===== config.mk =====
export PLATFORM = asap7
export DESIGN_NAME = lcd_text_writer
export DESIGN_NICKNAME = d
export VERILOG_FILES = /design/src/rtl/lcd_text_writer.sv
export SDC_FILE = /design/constraint.sdc
export NUM_CORES = 1
export LEC_CHECK = 0
export BUFFER_PORTS_ARGS = -buffer_cell BUFx2_ASAP7_75t_R
export CAP_MARGIN = 20
export CELL_PAD_IN_SITES_DETAIL_PLACEMENT = 1
export CELL_PAD_IN_SITES_GLOBAL_PLACEMENT = 1
export CORE_MARGIN = 2
export CORE_UTILIZATION = 54
export CORNER = TC
export DETAILED_ROUTE_END_ITERATION = 10
export GPL_TIMING_DRIVEN = 1
export HOLD_SLACK_MARGIN = 3.0
export PLACE_DENSITY = 0.86
export SYNTH_ARGS = -nofsm -noshare
export SYNTH_HDL_FRONTEND = slang
export SYNTH_SLANG_ARGS = --single-unit

===== constraint.sdc =====
# times in ps, capacitances in fF
create_clock -name clk -period 510 [get_ports clk]
set_input_delay 25.5 -clock clk [delete_from_list [all_inputs] [get_ports clk]]
set_output_delay 25.5 -clock clk [all_outputs]
set_load 5 [all_outputs]

===== src/rtl/lcd_text_writer.sv =====
// +-----------------------------------------------------------------------------
// | Module      : lcd_text_writer
// | Description : 2x16 character frame buffer streamed to a character-LCD
// |               controller as address commands and character bytes.
// | Revision    : 1.0 - initial release
// +-----------------------------------------------------------------------------
`default_nettype none

module lcd_text_writer #(
    parameter logic [7:0] LINE0_CMD    = 8'h80,
    parameter logic [7:0] LINE1_CMD    = 8'hC0,
    parameter bit         AUTO_REFRESH = 1'b0,
    parameter logic [7:0] FILL_CHAR    = 8'h20
) (
    input  logic       clk,
    input  logic       rst,
    input  logic       wr_en,
    input  logic [4:0] wr_addr,
    input  logic [7:0] wr_data,
    input  logic [4:0] rd_addr,
    output logic [7:0] rd_data,
    input  logic       refresh_req,
    output logic       busy,
    output logic       frame_done,
    output logic [7:0] ctrl_data,
    output logic       ctrl_rs,
    output logic       ctrl_strobe,
    input  logic       ctrl_done
);

    typedef enum logic [2:0] {
        IDLE      = 3'd0,
        SEND      = 3'd1,
        WAIT_ACK  = 3'd2,
        WAIT_DONE = 3'd3,
        FINISH    = 3'd4
    } state_t;

    localparam logic [5:0] c_LAST_IDX  = 6'd33;
    localparam logic [5:0] c_LINE1_IDX = 6'd17;

    state_t     state_q, state_d;
    logic [5:0] idx_q, idx_d;
    logic       busy_q, busy_d;
    logic       frame_done_q, frame_done_d;
    logic       strobe_q, strobe_d;
    logic       rs_q, rs_d;
    logic [7:0] data_q, data_d;
    logic [7:0] rd_data_q, rd_data_d;
    logic       dirty_q, dirty_d;
    logic       pending_q, pending_d;
    logic [7:0] buf_q [32];
    logic [7:0] buf_d [32];

    logic       w_start;
    logic [4:0] w_char_addr;

    assign w_start = (state_q == IDLE) && ctrl_done &&
                     (refresh_req || pending_q || (AUTO_REFRESH && dirty_q));

    // Modulo-32 subtraction maps idx 1..16 to 0..15 and idx 18..33 to 16..31.
    assign w_char_addr = (idx_q <= 6'd16) ? (idx_q[4:0] - 5'd1) : (idx_q[4:0] - 5'd2);

    always_comb begin
        state_d      = state_q;
        idx_d        = idx_q;
        busy_d       = busy_q;
        frame_done_d = 1'b0;
        strobe_d     = 1'b0;
        rs_d         = rs_q;
        data_d       = data_q;
        dirty_d      = dirty_q;
        pending_d    = pending_q;
        rd_data_d    = buf_q[rd_addr];
        buf_d        = buf_q;

        if (wr_en) begin
            buf_d[wr_addr] = wr_data;
        end

        if (w_start) begin
            dirty_d   = 1'b0;
            pending_d = 1'b0;
        end else if (refresh_req) begin
            pending_d = 1'b1;
        end
        // A write in the frame-start cycle keeps the buffer marked dirty.
        if (wr_en) begin
            dirty_d = 1'b1;
        end

        case (state_q)
            IDLE: begin
                if (w_start) begin
                    idx_d   = 6'd0;
                    busy_d  = 1'b1;
                    state_d = SEND;
                end
            end
            SEND: begin
                strobe_d = 1'b1;
                if (idx_q == 6'd0) begin
                    data_d = LINE0_CMD;
                    rs_d   = 1'b0;
                end else if (idx_q == c_LINE1_IDX) begin
                    data_d = LINE1_CMD;
                    rs_d   = 1'b0;
                end else begin
                    data_d = buf_q[w_char_addr];
                    rs_d   = 1'b1;
                end
                state_d = WAIT_ACK;
            end
            WAIT_ACK: begin
                if (!ctrl_done) begin
                    state_d = WAIT_DONE;
                end
            end
            WAIT_DONE: begin
                if (ctrl_done) begin
                    if (idx_q == c_LAST_IDX) begin
                        frame_done_d = 1'b1;
                        state_d      = FINISH;
                    end else begin
                        idx_d   = idx_q + 6'd1;
                        state_d = SEND;
                    end
                end
            end
            FINISH: begin
                busy_d  = 1'b0;
                state_d = IDLE;
            end
            default: begin
                busy_d  = 1'b0;
                state_d = IDLE;
            end
        endcase
    end

    always_ff @(posedge clk) begin
        if (rst) begin
            state_q      <= IDLE;
            idx_q        <= 6'd0;
            busy_q       <= 1'b0;
            frame_done_q <= 1'b0;
            strobe_q     <= 1'b0;
            rs_q         <= 1'b0;
            data_q       <= 8'h00;
            rd_data_q    <= 8'h00;
            dirty_q      <= 1'b0;
            pending_q    <= 1'b0;
            buf_q        <= '{default: FILL_CHAR};
        end else begin
            state_q      <= state_d;
            idx_q        <= idx_d;
            busy_q       <= busy_d;
            frame_done_q <= frame_done_d;
            strobe_q     <= strobe_d;
            rs_q         <= rs_d;
            data_q       <= data_d;
            rd_data_q    <= rd_data_d;
            dirty_q      <= dirty_d;
            pending_q    <= pending_d;
            buf_q        <= buf_d;
        end
    end

    assign rd_data     = rd_data_q;
    assign busy        = busy_q;
    assign frame_done  = frame_done_q;
    assign ctrl_data   = data_q;
    assign ctrl_rs     = rs_q;
    assign ctrl_strobe = strobe_q;

endmodule

`default_nettype wire


Word-level counts from Yosys, hierarchy flattened
Index checks and enable logic that the tools add are counted.
{"block": "totals", "reg_bits": 286, "word_cells": 104, "output_inout_bits": 20, "input_bits": 23}
{"block": "op_classes", "bitwise_logic": 6, "n_lt_le_gt_ge": 5, "n_addsub": 3, "reduce_logical": 13, "eq_ne": 9, "n_mux": 27}
{"operator": "256-bit bitwise mux", "n": 1}
{"operator": "8-bit binary-select mux with 5-bit select", "n": 2}
{"operator": "8-bit two-way mux", "n": 7}
{"operator": "8-bit demux with 5-bit select", "n": 1}
{"operator": "6-bit >= comparator, second input constant", "n": 3}
{"operator": "6-bit two-way mux", "n": 3}
{"operator": "5-bit inverter with 6-bit output", "n": 3}
{"operator": "3-bit two-way mux", "n": 4}
{"operator": "3-bit case mux with 4 select lines", "n": 1}
{"operator": "6-bit case mux with 2 select lines", "n": 1}
{"operator": "2-bit != test, second input constant", "n": 4}
{"operator": "6-bit by 1-bit adder with 6-bit output, second input constant", "n": 1}
{"operator": "3-bit by 2-bit == test with 1-bit output, second input constant", "n": 2}
{"operator": "6-bit by 5-bit == test with 1-bit output, second input constant", "n": 1}
{"operator": "6-bit == test, second input constant", "n": 1}
{"operator": "6-bit by 5-bit <= comparator with 1-bit output, second input constant", "n": 1}
{"operator": "6-bit zero test", "n": 1}
{"operator": "6-bit by 1-bit < comparator with 1-bit output, second input constant", "n": 1}
{"operator": "3-bit OR reduction", "n": 2}
{"operator": "1-bit two-way mux", "n": 5}
{"operator": "5-bit two-way mux", "n": 1}
{"operator": "5-bit by 1-bit subtractor with 5-bit output, second input constant", "n": 1}
{"operator": "5-bit by 2-bit subtractor with 5-bit output, second input constant", "n": 1}
{"operator": "4-bit AND reduction", "n": 1}
{"operator": "other kinds (10)", "n": 14}

Depth between registers and ports, before layout
Gate-level depths: netlist of the first run.
{"block": "depth", "word_depth": 8, "depth_mapped": 11, "mapped_depth_nobuf": 7}

Worst setup path after synthesis of the first run
OpenSTA, ideal clock, no wires.
{"block": "synth_path", "path_type": "reg2reg", "start": "register idx_q[1]", "end": "register data_q[1], in the netlist ctrl_data[1]", "t_arrival_ps": 324.9, "required_time_ps": 488.5, "synth_period_minus_slack_ps": 346.4, "path_slack_ps": 163.6, "stages_incl_launch_ff": 11, "setup_ps": 21.5, "path_buffers": 3, "cell_sequence": "DFFHQNx1 -> BUFx3 -> INVx1 -> AO21x1 -> BUFx3 -> BUFx2 -> AO32x1 -> AO21x1 -> AO21x1 -> OR4x1 -> NAND3x1"}
{"block": "synth_via", "elab_chain_cells": 8, "word_cells_on_any_way": 12, "cone_classes": "add/sub: 2; order compare: 1; eq/ne: 1; mux: 6; bitwise: 1; reduce/logical: 1"}
{"item": "start: declaration", "line": "43", "rtl": "logic [5:0] idx_q, idx_d;"}
{"item": "start signal: assignment", "line": "156", "rtl": "idx_q <= idx_d;"}
{"item": "5-bit by 2-bit subtractor with 5-bit output (tied with other cells)", "line": "62", "rtl": "assign w_char_addr = (idx_q <= 6'd16) ? (idx_q[4:0] - 5'd1) : (idx_q[4:0] - 5'd2);"}
{"item": "5-bit two-way mux", "line": "62"}
{"item": "5-bit inverter with 6-bit output (implied by the code)", "line": "109", "rtl": "data_d = buf_q[w_char_addr];"}
{"item": "8-bit binary-select mux with 5-bit select", "line": "109"}
{"item": "8-bit two-way mux (implied by the code) (2 in a row)", "line": "109"}
{"item": "8-bit two-way mux", "line": "105", "rtl": "end else if (idx_q == c_LINE1_IDX) begin"}
{"item": "8-bit two-way mux *", "line": "102", "rtl": "if (idx_q == 6'd0) begin"}
{"item": "end signal: assignment", "line": "161", "rtl": "data_q <= data_d;"}
{"item": "end: declaration", "line": "48", "rtl": "logic [7:0] data_q, data_d;"}
Every way passes the cells marked *; elsewhere a longest branch is shown, timed or not. The select of a mux whose other input is x is not followed.
A chain may end at the register's enable or synchronous reset.

Final worst setup path of the first run
{"block": "layout_path", "start": "register idx_q[5]", "end": "register data_q[0], in the netlist ctrl_data[0]"}
{"block": "layout_via", "elab_chain_cells": 8, "word_cells_on_any_way": 10, "cone_classes": "order compare: 1; eq/ne: 1; mux: 6; bitwise: 1; reduce/logical: 1"}
{"item": "6-bit by 5-bit <= comparator with 1-bit output", "line": "62"}
{"item": "5-bit two-way mux", "line": "62"}
{"item": "5-bit inverter with 6-bit output (implied by the code)", "line": "109"}
{"item": "8-bit binary-select mux with 5-bit select", "line": "109"}
{"item": "8-bit two-way mux (implied by the code) (2 in a row)", "line": "109"}
{"item": "8-bit two-way mux", "line": "105"}
{"item": "8-bit two-way mux *", "line": "102"}
Marks and branches as above.

==> results of run 1 <==
## cells in the final DEF (no fill, tap or decap), types with 14 or more instances in the layout
| cell | Yosys | layout |
|---|---|---|
| AO21x1 | 205 | 204 |
| INVx1 | 172 | 170 |
| OA211x2 | 412 | 412 |
| OR4x1 | 28 | 28 |
| AO32x1 | 31 | 31 |
| NAND2x1 | 334 | 334 |
| BUFx3 | 10 | 26 |
| AND2x2 | 15 | 15 |
| OR3x1 | 128 | 128 |
| AND3x1 | 138 | 138 |
| BUFx2 | 223 | 52 |
| BUFx6f | 3 | 14 |
| DFFHQNx1 | 286 | 286 |
| OR2x2 | 35 | 35 |
| OA21x2 | 34 | 34 |
| BUFx16f | 0 | 16 |
| AO221x1 | 34 | 34 |
## cell families (layout without fill, tap and decap cells)
family | count (synthesis) | count (layout) | share of synthesized area, %
buf+inv | 412 | 295 | 10.0
flops | 286 | 286 | 32.9
xor+xnor | 3 | 3 | 0.190
simple gates | 703 | 703 | 24.7
compound gates | 742 | 742 | 32.2
## per-layer routing
metal / part of all wire, % / vias up
M4: 14 / 157
M7: 0 / -
M1: - / 7417
M3: 49 / 1721
M5: 2.7 / 2
M2: 34 / 11714
M6: 0 / 0
## worst max-delay path, delay by kind of cell, from the launching register on
kind | cells | cell delay (ps)
and+or+nand+nor | 6 | 209
buffers and inverters | 2 | 77
DFF | 1 | 80
AOI/OAI and AO/OA | 1 | 27
## state kept, by name, indices dropped and copies added (netlist names)
name         cells
buf_q          256
rd_data          8
ctrl_strobe      1
frame_done       1
busy             1
idx_q            6
state_q          3
pending_q        1
ctrl_rs          1
ctrl_data        8
## report_power, final
| group | internal (mW) | switching, mW |
|---|---|---|
| Sequential | 0.679 | 0.00920 |
| Clock | 0.303 | 0.250 |
| Combinational | 0.0713 | 0.0994 |
## what timing repair did
item,CTS,global route
gates resized for setup,0,0
hold buffers,7,0
hold endpoints to repair,19,0
setup endpoints to repair,0,0
## Yosys cell counts (15+ instances only)
| cell | instances |
|---|---|
| INVx1 | 172 |
| DFFHQNx1 | 286 |
| NAND2x1 | 334 |
| AND3x1 | 138 |
| AND2x2 | 15 |
| OA21x2 | 34 |
| AO221x1 | 34 |
| BUFx2 | 223 |
| OR4x1 | 28 |
| OR3x1 | 128 |
| OR2x2 | 35 |
| OA211x2 | 412 |
| AO21x1 | 205 |
| AO32x1 | 31 |
## worst paths after layout
path	cells after the start	start	to
setup / recovery	9	idx_q[5]	ctrl_data[0]
hold / removal	5	refresh_req	pending_q
setup reg to reg	9	idx_q[5]	ctrl_data[0]
hold reg to reg	2	busy	busy
## through the flow
stage	area (um^2)	utilization, %
after floorplan	254	-
after global placement	248	53.9
after detailed placement	248	53.9
after CTS	256	55.6
after global routing	256	55.6
final	256	55.6
## final cells by class
type	instances	area, um^2
fillers	3292	204
multi-input cells	1448	145
flip-flops and latches	286	83.4
repair buffers	90	8.19
inverters	173	7.64
clock buffers	29	7.38
well taps	158	4.61
clock inverters	3	0.248
==> results.md, run 1 <==
* Worst Skew at 10.2 ps
* CP Capture Type: flip-flop
* Worst EP required at 583 ps
* Hold Violations, Final at 0
* CP Data Arrival Time at 511 ps
* Tcrit/Tclk final at 85.9%
* M4 WL at 1.05 mm
* Final nets at 2,040
* GRT M4 Usage at 3.54%
* HPWL Detailed at 4.72 mm
* # DRC at 0
* Clock Pin Slew Worst Setup and Hold Paths at 16 ps
* CP Class: reg2reg
* Syn_nets at 2,169
* VDD IR max at 0.00587 V
* Final Max Slew Viols at 0
* Slowest stage cell, crit path: DFFHQNx1
* Run status: complete, no violations
* PD cells at 5510 nW/um^2
* M2 Use GR at 29.6%
* Overall Global Routing Usage at 12.7%
* Setup Fix Bufs, Post-CTS at 0
* Die height at 25.7 um
* Post-Syn Area at 254 um^2
* PortBufs at 42
* Post-synth top area share at 32.9%
* Crit path largest cell delay at 80 ps
* Largest net degree at the start of global routing at 110
* Mapped Cells at 2,146
* First-pass GRT wire length at 10.9 mm
* Worst Path Max Fanout at 66
* N_diodes at 0
* Sequential share of the synthesized area at 32.9%
* Dpl cells at 2,148
* Synth area leader: DFFHQNx1
* Clk sinks at 286
* DR vias at 21,011
* RSZ-0062 raised after global routing: false
* Ys async rst share at 0%
* 1st-iter DRT viols at 692
* Final setup fails at 0
* Total Wirelength at 7.38 mm
* CTS buffer count at 18
* Core Footprint at 461 um^2
* Root Driver: BUFx8
* Die Area at 659 um^2
* Routing usage on M3 at 26.2%
* Synth top area cells: DFFHQNx1 (33%), OA211x2 (19%), NAND2x1 (12%)
* Share of post-route cells with drive strength above 1 at 31.1%
* Hold Worst Slack at 9.37 ps
* Hold Crit Class: in2reg
* Relative slew slack at 14.2%
* Min Tclk post-route at 438 ps
* Tightest Pin Transition at 275 ps
* Placer congestion estimate at 0.613
* Achievable Freq at 2.28 GHz
* Ys flop type: DFFHQNx1
* Clock buffer depth at 3
* Finished Layout Cells at 2,187
* Flops & latches, synth at 286
* Routed len/inst at 3.37 um
* Worst reg-to-reg setup slack at 72 ps
* Htree depth at 1
* Final Power at 1.41 mW
* Distinct cells, synth at 34
* CTS tree: built
* Grt total ovfl at 0
* Site row count at 79
* Drt pass-1 iters at 6
* Via count of the first global-routing pass at 18,595
* Chip Width at 25.7 um
* DR WL M3 at 3.58 mm
* GR peak layer: M2
* Worst-Skew Late Latency at 92 ps
* Avg Vias per Cell at 9.61
* DP Worst Slack at 84.7 ps
* Area Overhead vs Synth at 1.02%
* Wl on M2 at 2.54 mm
* Yosys warning count at 1
* Avg Synthesized Cell Area at 0.118 um^2
* CP startpoint kind: flip-flop
* Setup Total Neg Slack at 0 ps
* LEAKAGE at 260 nW
* Cell Chain, Critical Path: NAND2x1 -> OR3x1 -> BUFx6f -> NAND2x1 -> BUFx6f -> OR3x1 -> AO21x1 -> OR4x1 -> NAND3x1
* Max Cap Viol at 0
* Post-route ant nets at 0
* Ports at 43
* PnR worst setup slack at 72.0 ps
* Initial Utilization at 55.1%
No activity file was read; power rests on OpenSTA's default activity.
==> inputs of run 2 (changes only) <==
--- a/config.mk
+++ b/config.mk
@@ -5,6 +5,7 @@
 export SDC_FILE = /design/constraint.sdc
 export NUM_CORES = 1
 export LEC_CHECK = 0
+export ABC_AREA = 1
 export BUFFER_PORTS_ARGS = -buffer_cell BUFx2_ASAP7_75t_R
 export CAP_MARGIN = 20
 export CELL_PAD_IN_SITES_DETAIL_PLACEMENT = 1
==> results.md, run 2 <==
* Post-DP Area at 247 um^2 (-0.44%)
* Htree depth at 1 (unchanged)
* Final nets at 2,082 (+2.1%)
* Max Cap Viol at 0 (unchanged)
* N_diodes at 0 (unchanged)
* M2 Use GR at 29.9% (+0.31 points)
* Initial Utilization at 54.6% (-0.46 points)
* Ports at 43 (unchanged)
* Placer congestion estimate at 0.624 (+1.8%)
* Most frequent cell after synthesis: AO21x1
* Worst Path Max Fanout at 81 (+23%)
* Worst reg2reg path depth at 13 (+4)
* R2R Path End: ctrl_data[2]
* Commonest non-fill, non-tap cell in the layout: AO21x1
* Share of post-route cells with drive strength above 1 at 29.5% (-1.7 points)
* Post-route cell area at 255 um^2 (-0.35%)
* CP Class: reg2reg
* First-pass GRT wire length at 10.4 mm (-4.3%)
* DR vias at 19,807 (-5.7%)
* Sequential share of the synthesized area at 33.4% (+0.53 points)
* Ys flop type: DFFHQNx1
* LEAKAGE at 240 nW (-7.8%)
* CP startpoint: idx_q[5]
* Clock buffer depth at 3 (unchanged)
* Ys async rst share at 0% (unchanged)
* 1st-iter DRT viols at 432 (-38%)
* Final Max Slew Viols at 0 (unchanged)
* Synth area leader: DFFHQNx1
* Finished Layout Cells at 2,228 (+1.9%)
* PortBufs at 42 (unchanged)
* Largest register FFs at 256 (unchanged)
* Min Tclk post-route at 460 ps (+22.4 ps)
* GRT M4 Usage at 2.94% (-0.60 points)
* Clock Pin Slew Worst Setup and Hold Paths at 21 ps (+5 ps)
* Achievable Freq at 2.17 GHz (-4.9%)
* Post-Syn Area at 250 um^2 (-1.6%)
* Synth top area cells: DFFHQNx1 (33%), OA21x2 (15%), AO21x1 (14%)
* Hold Crit Class: in2reg
* Overall Global Routing Usage at 12.6% (-0.090 points)
* Run status: complete, no violations
* # DRC at 0 (unchanged)
* Largest net degree at the start of global routing at 123 (+12%)
* Root Driver: BUFx8
* Dpl cells at 2,189 (+1.9%)
* Die height at 25.5 um (-0.67%)
* Post-CTS resize count at 0 (unchanged)
* Mapped Cells at 2,138 (-0.37%)
* Avg Synthesized Cell Area at 0.117 um^2 (-1.2%)
* CP Data Arrival Time at 528 ps (+17 ps)
* Drt pass-1 iters at 4 (-2)
* Worst Skew at 9.49 ps (-0.701 ps)
* Via count of the first global-routing pass at 17,850 (-4.0%)
* Total Wirelength at 7.07 mm (-4.2%)
* Tightest Pin Transition at 247 ps (-27.8 ps)
* Area Overhead vs Synth at 2.28%
* Tcrit/Tclk final at 90.3% (+4.4 points)
* Final setup fails at 0 (unchanged)
* Routed len/inst at 3.17 um (-5.9%)
* RSZ-0062 raised after global routing: false
* PD cells at 9040 nW/um^2 (+64%)
* Final Power at 2.31 mW (+63%)
* Distinct cells, synth at 27 (-21%)
* Biggest register: buf_q
* Flops & latches, synth at 286 (unchanged)
* Relative slew slack at 22.8% (+8.7 points)
* HPWL Detailed at 4.55 mm (-3.5%)
* Worst reg-to-reg setup slack at 50 ps (-22 ps)
* Core Footprint at 457 um^2 (-0.75%)
* Worst Setup EP: ctrl_data[2]
* Chip Width at 25.5 um (-0.67%)
* Routing usage on M3 at 26.5% (+0.29 points)
* CTS tree: built
* Syn_nets at 2,161 (-0.37%)
* CP Capture Type: flip-flop
* Hold Violations, Final at 0 (unchanged)
* GR peak layer: M2
* Most frequent cells in the layout: AO21x1 (398), OA21x2 (361), DFFHQNx1 (286), INVx1 (215), NAND2x1 (186)
* CP startpoint kind: flip-flop
* Setup Total Neg Slack at 0 ps (unchanged)
* Most frequent cells after synthesis: AO21x1 (398), OA21x2 (361), DFFHQNx1 (286), INVx1 (218), NAND2x1 (186)
* Post-synth top area share at 33.4% (+0.53 points)
* CTS buffer count at 18 (unchanged)
* Grt total ovfl at 0 (unchanged)
* Worst-Skew Late Latency at 92 ps (about the same)
* Yosys warning count at 1 (unchanged)
* Clk sinks at 286 (unchanged)
* Site row count at 79 (unchanged)
* R2R Path Start: idx_q[5]
* Filler instances at 3,308 (+0.49%)
* Worst EP required at 577 ps (-6 ps)
* Die Area at 651 um^2 (-1.3%)
* Post-route ant nets at 0 (unchanged)
* Avg Vias per Cell at 8.89 (-7.5%)
* Setup Fix Bufs, Post-CTS at 0 (unchanged)
* VDD IR max at 0.00681 V (+16%)
## run 2: cell types whose count changed after synthesis, moves of 131 or more
| cell | previous run | this run |
|---|---|---|
| AO21x1 | 205 | 398 |
| AOI21x1 | 7 | 138 |
| OA211x2 | 412 | 88 |
| NAND2x1 | 334 | 186 |
| OA21x2 | 34 | 361 |
## run 2: power breakdown
group | leakage, nW | switching, mW | total [mW] | internal (mW)
logic | 166 | 0.656 | 1.06 | 0.405
clock network | 11.2 | 0.251 | 0.542 | 0.291
registers | 62.6 | 0.0143 | 0.707 | 0.693
total | 240 | 0.921 | 2.31 | 1.39
## run 2: area by class of cell
| class | count | area (um^2) | area share [%] |
|---|---|---|---|
| multi-input cells | 1451 | 143 | 55.9 |
| flip-flops and latches | 286 | 83.4 | 32.6 |
| inverters | 223 | 9.93 | 3.89 |
| repair buffers | 79 | 7.26 | 2.84 |
| clock buffers | 27 | 7.01 | 2.75 |
| well taps | 158 | 4.61 | 1.80 |
| clock inverters | 4 | 0.365 | 0.143 |
## run 2: critical path, stage by stage (launching register included)
cell and delay (ps):
DFFHQNx1 77, INVx2 21, NOR2x1 19, OAI21x1 15
AOI21x1 25, NOR2x1 26, BUFx6f 43, AO21x1 49
AO21x1 25, AOI21x1 16, OAI21x1 22, NAND2x1 22
NAND2x1 12, AOI21x1 14
## run 2: what timing repair did
action | in CTS | in global routing
hold endpoints to repair | 5 | 0
hold buffers | 7 | 0
endpoints found under the setup margin | 0 | 0
## run 2: cells by family (layout without fill, tap and decap cells)
family | Yosys count | in the layout | share of synthesized area [%]
flops | 286 | 286 | 33.4
xor+xnor | 4 | 4 | 0.257
compound gates | 1088 | 1088 | 44.2
simple gates | 359 | 359 | 12.7
buf+inv | 401 | 333 | 9.40
## run 2: how the worst min path moves through the flow
stage / start / endpoint / slack (ps) / cells past startpoint
finish: rst / buf_q[114] / 1 / 4
global route: ctrl_done / frame_done / 9 / 5
CTS: ctrl_done / frame_done / 6 / 5
detailed placement: buf_q[3] / buf_q[3] / 57 / 1
global placement: buf_q[140] / buf_q[140] / 56 / 1
floorplan: ctrl_done / state_q[0] / 44 / 2
## run 2: layer usage
metal | vias up | routed length (um)
M7 | - | 0
M6 | 0 | 0
M5 | 2 | 150
M4 | 110 | 928
M3 | 1489 | 3490
M2 | 11055 | 2500
M1 | 7151 | -
## run 2: metrics by stage
| step | setup WS [ps] | hold slack, ps | util (%) |
|---|---|---|---|
| 6_report | 49.6 | 1.08 | 55.9 |
| 5_1_grt | 49.3 | 8.87 | 55.9 |
| 3_5_place_dp | 90.0 | 56.5 | 54.0 |
| 3_3_place_gp | 100 | 56.0 | 54.0 |
| 2_1_floorplan | 158 | 43.9 | - |
| 4_1_cts | 81.3 | 6.33 | 55.8 |
==> inputs of run 3 (changes only) <==
--- a/config.mk
+++ b/config.mk
@@ -10,6 +10,7 @@
 export CAP_MARGIN = 20
 export CELL_PAD_IN_SITES_DETAIL_PLACEMENT = 1
 export CELL_PAD_IN_SITES_GLOBAL_PLACEMENT = 1
+export CORE_ASPECT_RATIO = 1.1
 export CORE_MARGIN = 2
 export CORE_UTILIZATION = 54
 export CORNER = TC
@@ -20,3 +21,4 @@
 export SYNTH_ARGS = -nofsm -noshare
 export SYNTH_HDL_FRONTEND = slang
 export SYNTH_SLANG_ARGS = --single-unit
+export TNS_END_PERCENT = 5
==> results.md, run 3 (same netlist as run 2, synthesis figures left out) <==
* Run status: complete, no violations
* Clock buffer depth at 3 (unchanged)
* Site row count at 82 (+3.8%)
* Clock Pin Slew Worst Setup and Hold Paths at 17 ps (-3 ps)
* CTS tree: built
* Share of post-route cells with drive strength above 1 at 29.3% (-0.17 points)
* Tightest Pin Transition at 267 ps (+20.2 ps)
* Hold Crit Class: in2reg
* CP startpoint kind: flip-flop
* Filler instances at 3,335 (+0.82%)
* Worst-Skew Late Latency at 91 ps (about the same)
* Register area at 83.4 um^2 (unchanged)
* Core Footprint at 452 um^2 (-1.2%)
* CTS buffer count at 18 (unchanged)
* Net load switching power at 937 uW (+1.7%)
* Relative slew slack at 16.5% (-6.3 points)
* Final Max Slew Viols at 0 (unchanged)
* N_diodes at 0 (unchanged)
* Overall Global Routing Usage at 13.0% (+0.39 points)
* Initial Utilization at 55.3% (+0.65 points)
* Seq pwr share at 30.6% (about the same)
* Comb pwr share at 46.2% (+0.3 points)
* Worst Path Max Fanout at 92 (+14%)
* Largest net degree at the start of global routing at 123 (unchanged)
* Routed len/inst at 3.26 um (+2.9%)
* Clock power frac at 23.3% (-0.2 points)
* Avg Vias per Cell at 8.89 (about the same)
* Drt pass-1 iters at 4 (unchanged)
* CP Class: reg2reg
* Min Tclk post-route at 446 ps (-14.2 ps)
* Commonest non-fill, non-tap cell in the layout: AO21x1
* Chip Width at 24.5 um (-3.9%)
* Setup Fix Bufs, Post-CTS at 0 (unchanged)
* Tcrit/Tclk final at 87.5% (-2.8 points)
* Max Cap Viol at 0 (unchanged)
* HPWL Detailed at 4.61 mm (+1.3%)
* Die Area at 651 um^2 (about the same)
* Final setup fails at 0 (unchanged)
* Grt total ovfl at 0 (unchanged)
* PD cells at 9070 nW/um^2 (+0.31%)
* P_int at 1.38 mW (-0.89%)
* RSZ-0062 raised after global routing: false
* LEAKAGE at 239 nW (-0.46%)
* First-pass GRT wire length at 10.7 mm (+2.3%)
* Biggest register: buf_q
* Most frequent cells in the layout: AO21x1 (398), OA21x2 (361), DFFHQNx1 (286), INVx1 (215), NAND2x1 (186)
* Area Overhead vs Synth at 2.13%
* Final nets at 2,077 (-0.24%)
* CP Capture Type: flip-flop
* Area of the multi-input gates at 143 um^2 (unchanged)
* Die height at 26.6 um (+4.1%)
* PortBufs at 42 (unchanged)
* VDD IR max at 0.00788 V (+16%)
* Worst EP required at 577 ps (about the same)
* Total Wirelength at 7.28 mm (+2.9%)
* Placer congestion estimate at 0.597 (-4.3%)
* Post-route ant nets at 0 (unchanged)
* Ports at 43 (unchanged)
* Post-DP Area at 247 um^2 (about the same)
* Setup Total Neg Slack at 0 ps (unchanged)
* Htree depth at 1 (unchanged)
* Post-route cell area at 255 um^2 (-0.15%)
* 1st-iter DRT viols at 410 (-5.1%)
* Worst Skew at 10.5 ps (+1.01 ps)
* Clk sinks at 286 (unchanged)
* Switching Fraction at 40.5% (+0.63 points)
* CP Data Arrival Time at 513 ps (-14 ps)
* # DRC at 0 (unchanged)
* Largest register FFs at 256 (unchanged)
* Root Driver: BUFx8
* DR vias at 19,822 (+0.076%)
* Via count of the first global-routing pass at 18,057 (+1.2%)
* Hold Violations, Final at 0 (unchanged)
* Achievable Freq at 2.24 GHz (+3.2%)
## run 3: layer usage
layer,GRT usage [%],routed length [um],vias up
M7,0,0,-
M2,30.1,2480,11091
M4,2.78,939,114
M5,2.01,166,0
M3,27.8,3690,1476
M1,-,-,7141
M6,0,0,0
## run 3: final timing paths
check	slack [ps]	from	cells after the start	end
setup / recovery	64	idx_q[5]	13	ctrl_data[2]
hold reg to reg	56	buf_q[0]	1	buf_q[0]
setup reg to reg	64	idx_q[5]	13	ctrl_data[2]
hold / removal	10	rd_addr[4]	4	rd_data[7]
## run 3: final cells by class
cell class	count	area share (%)
well taps	164	1.87
clock inverters	4	0.257
repair buffers	74	2.58
flip-flops and latches	286	32.7
multi-input cells	1451	56.0
inverters	223	3.89
clock buffers	27	2.69
## run 3: per-stage QoR
step	power, mW	hold WS [ps]	util (%)	instances	setup WS (ps)
after floorplan	1.64	43.9	-	2138	158
after global placement	1.77	55.4	54.7	2190	97.9
after detailed placement	1.78	56.4	54.7	2190	89.4
after CTS	2.30	9.34	56.4	2229	77.9
after global routing	2.36	9.91	56.4	2229	55.4
final	2.31	10.2	56.4	2229	63.8
## run 3: worst max-delay path, stage by stage (launching register included)
cell      delay, ps
DFFHQNx1         77
INVx2            21
NOR2x1           20
OAI21x1          15
AOI21x1          24
NOR2x1           26
BUFx10           39
AO21x1           47
AO21x1           24
AOI21x1          16
OAI21x1          19
AOI21x1          21
NAND2x1          15
AOI21x1          13
## run 3: power groups by stage
stage          clock network [mW]  registers (mW)  logic (mW)
2_1_floorplan                   0           0.727       0.911
3_3_place_gp                    0           0.730        1.04
3_5_place_dp                    0           0.730        1.05
4_1_cts                     0.535           0.708        1.05
5_1_grt                     0.553           0.707        1.10
6_report                    0.539           0.707        1.07
## run 3: what timing repair did
| item | in CTS | in global routing |
|---|---|---|
| hold buffers | 8 | 0 |
| endpoints found under the hold margin | 12 | 0 |
| gates resized for setup | 0 | 0 |
